[config.mk]
export PLATFORM = ihp-sg13g2
export DESIGN_NAME = pipeline_hazard_ctrl
export DESIGN_NICKNAME = d
export VERILOG_FILES = /design/src/rtl/pipeline_hazard_ctrl_pkg.sv /design/src/rtl/pipeline_hazard_ctrl_sat_counter.sv /design/src/rtl/pipeline_hazard_ctrl.sv
export SDC_FILE = /design/constraint.sdc
export NUM_CORES = 1
export LEC_CHECK = 0
export BUFFER_PORTS_ARGS = -buffer_cell sg13g2_buf_2
export CAP_MARGIN = 20
export CORE_MARGIN = 30
export CORE_UTILIZATION = 30
export CTS_BUF_LIST = sg13g2_buf_4 sg13g2_buf_8 sg13g2_buf_16
export DETAILED_ROUTE_END_ITERATION = 10
export GPL_TIMING_DRIVEN = 0
export REMOVE_ABC_BUFFERS = 1
export SETUP_SLACK_MARGIN = 0.02
export SLEW_MARGIN = 20
export SYNTH_ARGS = -nofsm -noshare
export SYNTH_HDL_FRONTEND = slang
export SYNTH_SLANG_ARGS = --single-unit
export TNS_END_PERCENT = 10
[constraint.sdc]
create_clock -name clk -period 2.3 [get_ports clk]
set_clock_uncertainty 0.15 [all_clocks]
set_input_delay 0.46 -clock clk [delete_from_list [all_inputs] [get_ports clk]]
set_output_delay 0.46 -clock clk [all_outputs]
set_load 0.1 [all_outputs]
[src/rtl/pipeline_hazard_ctrl_pkg.sv]
// pipeline_hazard_ctrl_pkg: PC-select codes and FSM state encodings shared by the hazard controller and the PC mux
package pipeline_hazard_ctrl_pkg;
  localparam logic [1:0] PCSEL_NEXT   = 2'b00;
  localparam logic [1:0] PCSEL_BRANCH = 2'b01;
  localparam logic [1:0] PCSEL_ALU    = 2'b11;
  typedef enum logic [1:0] {
    ST_RUN      = 2'd0,
    ST_MEM_WAIT = 2'd1,
    ST_ERR      = 2'd2
  } state_t;
endpackage

[src/rtl/pipeline_hazard_ctrl_sat_counter.sv]
// sat_counter: W-bit counter that increments on inc and sticks at all-ones; async active-high reset
module sat_counter #(
  parameter int W = 16
) (
  input  logic         clk,
  input  logic         reset,
  input  logic         inc,
  output logic [W-1:0] count
);
  logic [W-1:0] count_d, count_q;
  always_comb count_d = (inc && count_q != '1) ? count_q + 1'b1 : count_q;
  always_ff @(posedge clk or posedge reset)
    if (reset) count_q <= '0;
    else count_q <= count_d;
  assign count = count_q;
endmodule

[src/rtl/pipeline_hazard_ctrl.sv]
// pipeline_hazard_ctrl: 5-stage pipeline stall/flush/redirect sequencer (hazard inputs in; pcIn_sel, enables, flushes, dmem_err, perf counters out)
module pipeline_hazard_ctrl
  import pipeline_hazard_ctrl_pkg::*;
#(
  parameter int DMEM_TIMEOUT = 16,
  parameter int CNT_W        = 16
) (
  input  logic             clk,
  input  logic             reset,
  input  logic [4:0]       ID_rs1,
  input  logic [4:0]       ID_rs2,
  input  logic             ID_use_rs1,
  input  logic             ID_use_rs2,
  input  logic [4:0]       EX_rd,
  input  logic             EX_memRead,
  input  logic             MEM_brTaken,
  input  logic             MEM_jalr,
  input  logic             MEM_memReq,
  input  logic             dmem_ready,
  output logic [1:0]       pcIn_sel,
  output logic             pc_en,
  output logic             IFID_en,
  output logic             IFID_flush,
  output logic             IDEX_flush,
  output logic             EXMEM_flush,
  output logic             back_en,
  output logic             dmem_err,
  output logic [CNT_W-1:0] stall_cnt,
  output logic [CNT_W-1:0] flush_cnt
);
  localparam int TW = $clog2(DMEM_TIMEOUT);
  state_t        state_d, state_q;
  logic [TW-1:0] timer_d, timer_q;
  logic          dmem_err_d, dmem_err_q;
  logic          redirect;
  logic          load_use;
  assign load_use = EX_memRead && EX_rd != 5'd0 &&
                    ((ID_use_rs1 && ID_rs1 == EX_rd) || (ID_use_rs2 && ID_rs2 == EX_rd));
  always_comb begin
    state_d     = state_q;
    timer_d     = timer_q;
    dmem_err_d  = dmem_err_q;
    pcIn_sel    = PCSEL_NEXT;
    pc_en       = 1'b0;
    IFID_en     = 1'b0;
    back_en     = 1'b0;
    IFID_flush  = 1'b0;
    IDEX_flush  = 1'b0;
    EXMEM_flush = 1'b0;
    redirect    = 1'b0;
    case (state_q)
      ST_RUN: begin
        if (MEM_memReq && !dmem_ready) begin
          state_d = ST_MEM_WAIT;
          timer_d = '0;
        end else if (MEM_jalr || MEM_brTaken) begin
          pcIn_sel = MEM_jalr ? PCSEL_ALU : PCSEL_BRANCH;
          {pc_en, IFID_en, back_en, IFID_flush, IDEX_flush, EXMEM_flush} = 6'b111111;
          redirect = 1'b1;
        end else if (load_use) begin
          IDEX_flush = 1'b1;
          back_en    = 1'b1;
        end else begin
          {pc_en, IFID_en, back_en} = 3'b111;
        end
      end
      ST_MEM_WAIT: begin
        if (dmem_ready) begin
          state_d = ST_RUN;
          timer_d = '0;
          {pc_en, IFID_en, back_en} = 3'b111;
        end else if (timer_q == TW'(DMEM_TIMEOUT - 1)) begin
          state_d    = ST_ERR;
          dmem_err_d = 1'b1;
        end else begin
          timer_d = timer_q + 1'b1;
        end
      end
      ST_ERR: ;
      default: state_d = ST_RUN;
    endcase
    // Reset is asynchronous, so the outputs must go quiet immediately rather than at the next edge.
    if (reset) begin
      pcIn_sel = PCSEL_NEXT;
      {pc_en, IFID_en, back_en, IFID_flush, IDEX_flush, EXMEM_flush} = 6'b000000;
      redirect = 1'b0;
    end
  end
  always_ff @(posedge clk or posedge reset)
    if (reset) begin
      state_q    <= ST_RUN;
      timer_q    <= '0;
      dmem_err_q <= 1'b0;
    end else begin
      state_q    <= state_d;
      timer_q    <= timer_d;
      dmem_err_q <= dmem_err_d;
    end
  assign dmem_err = dmem_err_q;
  sat_counter #(.W(CNT_W)) u_stall_cnt (.clk(clk), .reset(reset), .inc(!pc_en), .count(stall_cnt));
  sat_counter #(.W(CNT_W)) u_flush_cnt (.clk(clk), .reset(reset), .inc(redirect), .count(flush_cnt));
endmodule

==> results_dict.tcl, run 1 <==
set metrics [dict create \
    area_delta_synth_final_pct 24.8 \
    clkTransAtPathRegs_ns 0.04 \
    synth_cell_types 29 \
    maxSlewViolCount 0 \
    rrSetupSlack_ns 0.32 \
    wl_metal3_mm 3.91 \
    ant_nets 0 \
    grt_max_degree 9 \
    cts-htree-levels 3 \
    numPortBuffers 64 \
    first_iter_violations 61 \
    wl_mm 8.10 \
    tap-cell-count 0 \
    final_nets 322 \
    mostFrequentLayoutCells "buf_2, dfrbpq_1, xnor2_1" \
    die_h_um 170 \
    metal2Wirelength_mm 4.02 \
    finalCritPeriodShare_pct 93.6 \
    slew-limit-headroom_pct 89.7 \
    cts_root_buffer "buf_4" \
    r2r_end "u_stall_cnt.count[6]" \
    required_ns 1.69 \
    initial_core_util_pct 30.3 \
    syn_inst 204 \
    yosysWarnings 1 \
    diodes 0 \
    place.gp.congestion 0.565 \
    die_x_um 170 \
    worstPathMaxFanout 8 \
    via_per_inst 5.73 \
    max_freq_mhz 465 \
    vias 1703 \
    tightestPinTransition_ns 0.258 \
    critPathKind "in2out" \
    critPathLaunch "EX_rd[4]" \
    syn_area_sq_um 3640 \
    dieArea_sq_um 28900 \
    drcViolationCount 0 \
    numCtsBuffers 9 \
    dr.pass1.iters 4 \
    fin_hold_ws_ns 0.135 \
    r2r.worst_path.cells 18 \
    r2r-start "state_q[1]" \
    drv_cap 0 \
    drv_fanout 0 \
    arrival_ns 1.54 \
    power.total_w 0.00213 \
    synth_area_per_cell_sq_um 17.8 \
    metal4_length_um 152 \
    drive_gt1_share_pct 27.6 \
    grt_pass1_vias 1778 \
    cp-endpoint "pc_en" \
    clk_latency_ns 0.23 \
    peakVddDrop_v 0.00354 \
    cp-start-kind "input pin" \
    rsz0062_at_grt "yes" \
    num_rows 29 \
    hold_path.class "reg2reg" \
    io_pins 65 \
    synth_seq_cells 39 \
    cts_tree "built" \
    endpoint_kind "output port" \
    grt_antenna_before_repair 0 \
    leakage_nw 487 \
    outcome "finished, final reports clean" \
    grt_use_total_pct 3.85 \
    report.final.hold_viol_count 0 \
    grt-ovfl-total 0 \
    powerDensity_nw_per_um2 469 \
    setup_violations 0 \
    cts.sinks 39 \
    ys_seq_area_share_pct 52.5 \
    grt_pass1_wl_mm 12.0 \
    wire_per_inst_um 27.3 \
    finalCriticalPeriod_ns 2.15 \
    dp_hpwl_mm 6.37 \
    mostFrequentLayoutCell "buf_2" \
    coreArea_sq_um 12000 \
    clock_path_buffers 2 \
    top_layer_used "Metal5" \
]
worst min-delay path by stage:
stage	startpoint	end	slack, ns	depth (start not counted)
2_1_floorplan	timer_q[2]	timer_q[2]	0.12	2
3_3_place_gp	dmem_err	dmem_err	0.13	1
3_5_place_dp	dmem_err	dmem_err	0.13	1
4_1_cts	dmem_err	dmem_err	0.14	1
5_1_grt	dmem_err	dmem_err	0.15	1
6_report	dmem_err	dmem_err	0.13	1
routing by layer:
metal | vias up | track usage [%]
Metal1 | 908 | -
Metal2 | 748 | 8.92
Metal3 | 42 | 6.69
Metal4 | 5 | 0
Metal5 | - | 0
cells by family after synthesis:
kind of cell / Yosys count / synth area share (%)
AOI/OAI and AO/OA: 23 / 6.18
xor gates and xnor gates: 38 / 15.2
buffers and inverters: 17 / 3.39
DFF: 39 / 52.5
muxes: 2 / 0.997
and+or+nand+nor: 85 / 21.8
cells in the mapped netlist (all sizes together):
library cell	count	share of area (%)
a21oi	8	2.1
nand2b	4	1.0
nor4	3	0.90
xor2	14	5.6
or4	1	0.40
nand4	12	3.6
a21o	1	0.35
mux2	2	1.0
nand3b	2	0.70
and3	4	1.4
or2	1	0.25
a22oi	1	0.30
xnor2	24	9.6
nor2b	3	0.75
dfrbpq	39	52
and4	1	0.45
a221oi	1	0.40
nand2	15	3.0
buf	7	1.9
inv	10	1.5
o21ai	12	3.0
and2	8	2.0
nor2	15	3.0
nor3	4	1.4
nand3	12	3.0
worst max-delay path, cell delays in order:
cell and delay (ns):
buf_2 0.08, xor2_1 0.11, nor4_2 0.15, a22oi_1 0.12, o21ai_1 0.17, buf_1 0.11, buf_2 0.08, buf_4 0.11
inv_2 0.05, buf_8 0.11
repair_timing:
item                                    CTS  global route
hold buffers                              0             0
setup buffers                            16             1
pin swaps                                 1             4
endpoints found under the setup margin    2             3
gates resized for setup                   5             7
cloned                                    0             0
cell type report:
cell class	count	area (sq um)
multi-input cells	148	1620
flip-flops and latches	39	1910
clock buffers	9	131
inverters	10	56.2
repair buffers	90	824
fillers	766	7450
clock inverters	1	5.44
sequential cells by signal, summed over array words and instances, names as in the netlist:
name	flops
u_stall_cnt.count	16
dmem_err	1
state_q	2
timer_q	4
u_flush_cnt.count	16
stage by stage:
stage / std cells / instance area [sq um] / setup slack, ns / TNS (ns) / utilization [%]
floorplan: 197 / 3570 / -1.05 / -5.39 / -
global placement: 261 / 4150 / -0.700 / -5.91 / 34.6
detailed placement: 273 / 4240 / -0.222 / -0.443 / 35.3
CTS: 299 / 4510 / 0.0166 / 0 / 37.6
global route: 297 / 4540 / 0.00219 / 0 / 37.9
finish: 297 / 4540 / 0.148 / 0 / 37.9
power breakdown:
part / internal, W / switching (W)
logic: 0.000160 / 0.000510
clock network: 0.000144 / 0.000147
registers: 0.00108 / 0.0000852
total: 0.00139 / 0.000742
No activity file was read; power rests on OpenSTA's default activity.
==> run 2: changes to the inputs <==
--- a/config.mk
+++ b/config.mk
@@ -7,7 +7,6 @@
 export LEC_CHECK = 0
 export BUFFER_PORTS_ARGS = -buffer_cell sg13g2_buf_2
 export CAP_MARGIN = 20
-export CORE_MARGIN = 30
 export CORE_UTILIZATION = 30
 export CTS_BUF_LIST = sg13g2_buf_4 sg13g2_buf_8 sg13g2_buf_16
 export DETAILED_ROUTE_END_ITERATION = 10
==> run 2 against run 1 <==
Against the previous run: core utilization increased by 1.6 points; maximum frequency decreased by 2.6%; first-iteration DRC count decreased by 31%; critical path type unchanged; final area increased by 0.72%; combinational power about the same; highest routed layer is now Metal4; critical path depth increased by 1; via count decreased by 1.3%; critical endpoint is now IFID_en; sequential share of layout area decreased by 0.30 points; total power about the same; routed wire length decreased by 9.5%; worst setup slack got worse by 0.056 ns.
==> results_dict.tcl, run 2 (synthesis results as in run 1) <==
set metrics [dict create \
    max_freq_mhz 453 \
    rrSetupSlack_ns 0.37 \
    numCtsBuffers 9 \
    finalCoreUtilization_pct 39.5 \
    clock_path_buffers 2 \
    endpoint_kind "output port" \
    cp-start-kind "input pin" \
    cts-htree-levels 3 \
    ant_nets 0 \
    worstHoldPathCells 1 \
    r2r_end "u_stall_cnt.count[4]" \
    final_nets 322 \
    clkTransAtPathRegs_ns 0.04 \
    grt_pass1_vias 1812 \
    arrival_ns 1.60 \
    design_area_sq_um 4580 \
    r2r.worst_path.cells 18 \
    cpPeakStageDelay_ns 0.15 \
    finalSetupTns_ns 0 \
    hold_path.class "reg2reg" \
    wl_mm 7.33 \
    initial_core_util_pct 31.4 \
    drcViolationCount 0 \
    report.final.hold_viol_count 0 \
    finalCritPeriodShare_pct 96.0 \
    rsz0062_at_grt "no" \
    diodes 0 \
    hold_start "u_flush_cnt.count[10]" \
    fillers 740 \
    critPathKind "in2out" \
    first_iter_violations 42 \
    grt_use_total_pct 4.92 \
    maxSlewViolCount 0 \
    crit_buf_inv 7 \
    drv_fanout 0 \
    mostFrequentLayoutCells "buf_2, dfrbpq_1, xnor2_1" \
    num_rows 28 \
    hold_buffers 0 \
    drv_cap 0 \
    clk_latency_ns 0.22 \
    cts.sinks 39 \
    slowest_stage "nor4_2" \
    mostFrequentLayoutCell "buf_2" \
    place.gp.congestion 0.577 \
    vias 1681 \
    via_per_inst 5.66 \
    die_h_um 145 \
    powerDensity_nw_per_um2 466 \
    area_delta_synth_final_pct 25.7 \
    worstPathMaxFanout 8 \
    leakage_nw 459 \
    finalCriticalPeriod_ns 2.21 \
    peakVddDrop_v 0.00428 \
    cts_tree "built" \
    grt_pass1_wl_mm 11.6 \
    setup_violations 0 \
    cts_root_buffer "buf_4" \
    wl_metal3_mm 3.38 \
    tightestPinTransition_ns 0.323 \
    dp_hpwl_mm 5.71 \
    slew-limit-headroom_pct 87.1 \
    drive_gt1_share_pct 28.3 \
    r2r-start "state_q[1]" \
    metal4_length_um 136 \
    dp_cells 273 \
    wire_per_inst_um 24.7 \
    tap-cell-count 0 \
    grt_antenna_before_repair 0 \
    required_ns 1.69 \
    grt_max_degree 9 \
    grt-ovfl-total 0 \
    dieArea_sq_um 21100 \
    io_pins 65 \
    dpl-instance-area_sq_um 4240 \
    final_cells 297 \
    outcome "finished, final reports clean" \
    seq_area_sq_um 1910 \
    coreArea_sq_um 11600 \
    crit_chain "buf_2 -> xor2_1 -> nor4_2 -> a22oi_1 -> o21ai_1 -> buf_2 -> buf_1 -> buf_4 -> buf_8 -> inv_2 -> buf_8" \
    dr.pass1.iters 4 \
    metal2Wirelength_mm 3.81 \
    cp_top_family "buffers and inverters" \
    hold_path_end "u_flush_cnt.count[10]" \
    multiInputGateArea_sq_um 1620 \
    numPortBuffers 64 \
    die_x_um 145 \
]
-- run 2: metrics by stage --
stage / setup WS [ns] / hold slack [ns] / total power, W
6_report: 0.0913 / 0.139 / 0.00213
5_1_grt: 0.0146 / 0.149 / 0.00222
4_1_cts: 0.0438 / 0.140 / 0.00215
3_5_place_dp: -0.217 / 0.130 / 0.00184
3_3_place_gp: -0.694 / 0.127 / 0.00182
2_1_floorplan: -1.05 / 0.122 / 0.00168
-- run 2: how the worst max path moves through the flow --
stage | endpoint | cells after the start | from | slack [ns]
after floorplan | IFID_en | 4 | reset | -1.05
after CTS | pc_en | 9 | EX_rd[4] | 0.04
after global placement | pc_en | 6 | reset | -0.69
after detailed placement | pc_en | 9 | EX_rd[0] | -0.22
final | IFID_en | 11 | EX_rd[0] | 0.09
after global routing | IFID_en | 11 | EX_rd[0] | 0.01
-- run 2: power by group --
part	internal, W	switching [W]
combinational	0.000164	0.000504
sequential	0.00108	0.0000852
clock	0.000145	0.000150
total	0.00139	0.000739
-- run 2: timing repair --
| action | CTS | global route |
|---|---|---|
| endpoints found under the setup margin | 2 | 3 |
| pin swaps | 3 | 3 |
| setup buffers | 16 | 3 |
| resized for setup | 6 | 10 |
-- run 2: metal layers --
layer	global-route usage [%]	up-vias	share of wire [%]
Metal3	8.10	16	46
Metal2	11.8	751	52
Metal5	0	-	0
Metal1	-	914	-
Metal4	0.282	0	1.9
-- run 2: final cells by class --
class | instances | share of cell area (%)
clock buffers | 9 | 2.85
repair buffers | 90 | 18.7
multi-input cells | 148 | 35.3
clock inverters | 1 | 0.119
inverters | 10 | 1.23
flip-flops and latches | 39 | 41.8
==> run 3: changes to the inputs <==
--- a/config.mk
+++ b/config.mk
@@ -7,10 +7,13 @@
 export LEC_CHECK = 0
 export BUFFER_PORTS_ARGS = -buffer_cell sg13g2_buf_2
 export CAP_MARGIN = 20
+export CELL_PAD_IN_SITES_DETAIL_PLACEMENT = 2
+export CELL_PAD_IN_SITES_GLOBAL_PLACEMENT = 2
 export CORE_UTILIZATION = 30
 export CTS_BUF_LIST = sg13g2_buf_4 sg13g2_buf_8 sg13g2_buf_16
 export DETAILED_ROUTE_END_ITERATION = 10
 export GPL_TIMING_DRIVEN = 0
+export PLACE_DENSITY_LB_ADDON = 0.1
 export REMOVE_ABC_BUFFERS = 1
 export SETUP_SLACK_MARGIN = 0.02
 export SLEW_MARGIN = 20
==> run 3 against run 2 <==
Against the previous run: count of clock-buffer cells in the layout stayed put; maximum frequency is 3.2% higher; final area is 4.0% lower; total power is 0.61% lower; via count is 5.1% lower; worst setup slack better by 0.068 ns; routed wire length is 8.2% higher; core utilization is 1.6 points lower; register-to-register slack better by 0.20 ns; sequential power hardly changed; final cell count is 5.1% lower.
==> results_dict.tcl, run 3 (synthesis results as in run 1) <==
set metrics [dict create \
    outcome "finished, final reports clean" \
    dieArea_sq_um 21100 \
    clkTransAtPathRegs_ns 0.04 \
    metal4_length_um 15 \
    setup_violations 0 \
    dr.pass1.iters 6 \
    cts_tree "built" \
    drive_gt1_share_pct 28.4 \
    finalCriticalPeriod_ns 2.14 \
    grt_use_total_pct 5.34 \
    initial_core_util_pct 31.4 \
    worstPathMaxFanout 8 \
    rsz0062_at_grt "yes" \
    wire_per_inst_um 28.1 \
    drcViolationCount 0 \
    max_freq_mhz 467 \
    mostFrequentLayoutCells "buf_2, dfrbpq_1, xnor2_1" \
    io_pins 65 \
    dp_cells 272 \
    tightestPinTransition_ns 0.286 \
    ant_nets 0 \
    cts-htree-levels 3 \
    grt_pass1_vias 1879 \
    endpoint_kind "output port" \
    die_h_um 145 \
    critPathKind "in2out" \
    grt_antenna_before_repair 0 \
    maxSlewViolCount 0 \
    peakVddDrop_v 0.00328 \
    hold_path.class "reg2reg" \
    diodes 0 \
    grt-ovfl-total 0 \
    slew-limit-headroom_pct 88.6 \
    place.gp.congestion 0.586 \
    numCtsBuffers 9 \
    cts.sinks 39 \
    metal2Wirelength_mm 4.21 \
    arrival_ns 1.53 \
    required_ns 1.69 \
    finalCritPeriodShare_pct 93.1 \
    grt_pass1_wl_mm 12.6 \
    coreArea_sq_um 11600 \
    area_delta_synth_final_pct 20.7 \
    via_per_inst 5.66 \
    die_x_um 145 \
    wl_metal3_mm 3.70 \
    dp_hpwl_mm 6.44 \
    grt_max_degree 9 \
    num_rows 28 \
    clock_path_buffers 2 \
    drv_fanout 0 \
    final_nets 307 \
    final_cells 282 \
    clk_latency_ns 0.23 \
    drv_cap 0 \
    leakage_nw 462 \
    numPortBuffers 64 \
    cts_root_buffer "buf_4" \
    report.final.hold_viol_count 0 \
    powerDensity_nw_per_um2 482 \
    cp-start-kind "input pin" \
    mostFrequentLayoutCell "buf_2" \
    tap-cell-count 0 \
    wl_mm 7.93 \
    post-place-ws_ns -0.216 \
    vias 1595 \
    layout_setup_ws_ns 0.159 \
    first_iter_violations 65 \
]
[run 3: metal layers]
layer   vias up  part of all wire [%]  track usage (%)
Metal4        0                  0.19                0
Metal2      709                    53             12.9
Metal5        -                     0                0
Metal1      880                     -                -
Metal3        6                    47             8.92
[run 3: worst paths after layout]
check	start	end	slack, ns	cells after the start
max in group asynchronous	reset	u_stall_cnt.count[15]	1.21	4
min	dmem_err	dmem_err	0.14	1
min reg2reg	dmem_err	dmem_err	0.14	1
min in group asynchronous	reset	timer_q[3]	0.47	3
max	EX_rd[0]	IFID_en	0.16	8
max reg2reg	state_q[1]	u_stall_cnt.count[14]	0.57	8
[run 3: timing repair]
item / in CTS / in global routing
setup buffers: 0 / 0
endpoints found under the setup margin: 2 / 2
hold buffers: 0 / 0
hold endpoints to repair: 0 / 0
resized for setup: 5 / 2
[run 3: area by class of cell]
cell class	count	area, sq um
clock buffers	9	131
clock inverters	1	5.44
fillers	789	7190
inverters	10	54.4
multi-input cells	148	1610
flip-flops and latches	39	1910
repair buffers	75	688
[run 3: power breakdown]
group	total [W]	switching (W)	internal, W
sequential	0.00117	0.0000861	0.00108
combinational	0.000656	0.000504	0.000152
clock	0.000293	0.000148	0.000145
[run 3: metrics by stage]
stage	utilization, %	cell area [sq um]	TNS (ns)	hold slack [ns]	total power, W
global placement	35.8	4150	-7.26	0.121	0.00183
CTS	37.9	4390	0	0.143	0.00214
detailed placement	36.5	4230	-0.473	0.128	0.00184
finish	37.9	4390	0	0.138	0.00212
floorplan	-	3570	-5.39	0.122	0.00168
global route	37.9	4390	0	0.163	0.00221
[run 3: critical path, stage by stage]
cell	delay (ns)
buf_2	0.07
xor2_1	0.11
nor4_1	0.18
a22oi_1	0.14
o21ai_1	0.19
buf_2	0.17
inv_1	0.06
buf_4	0.15
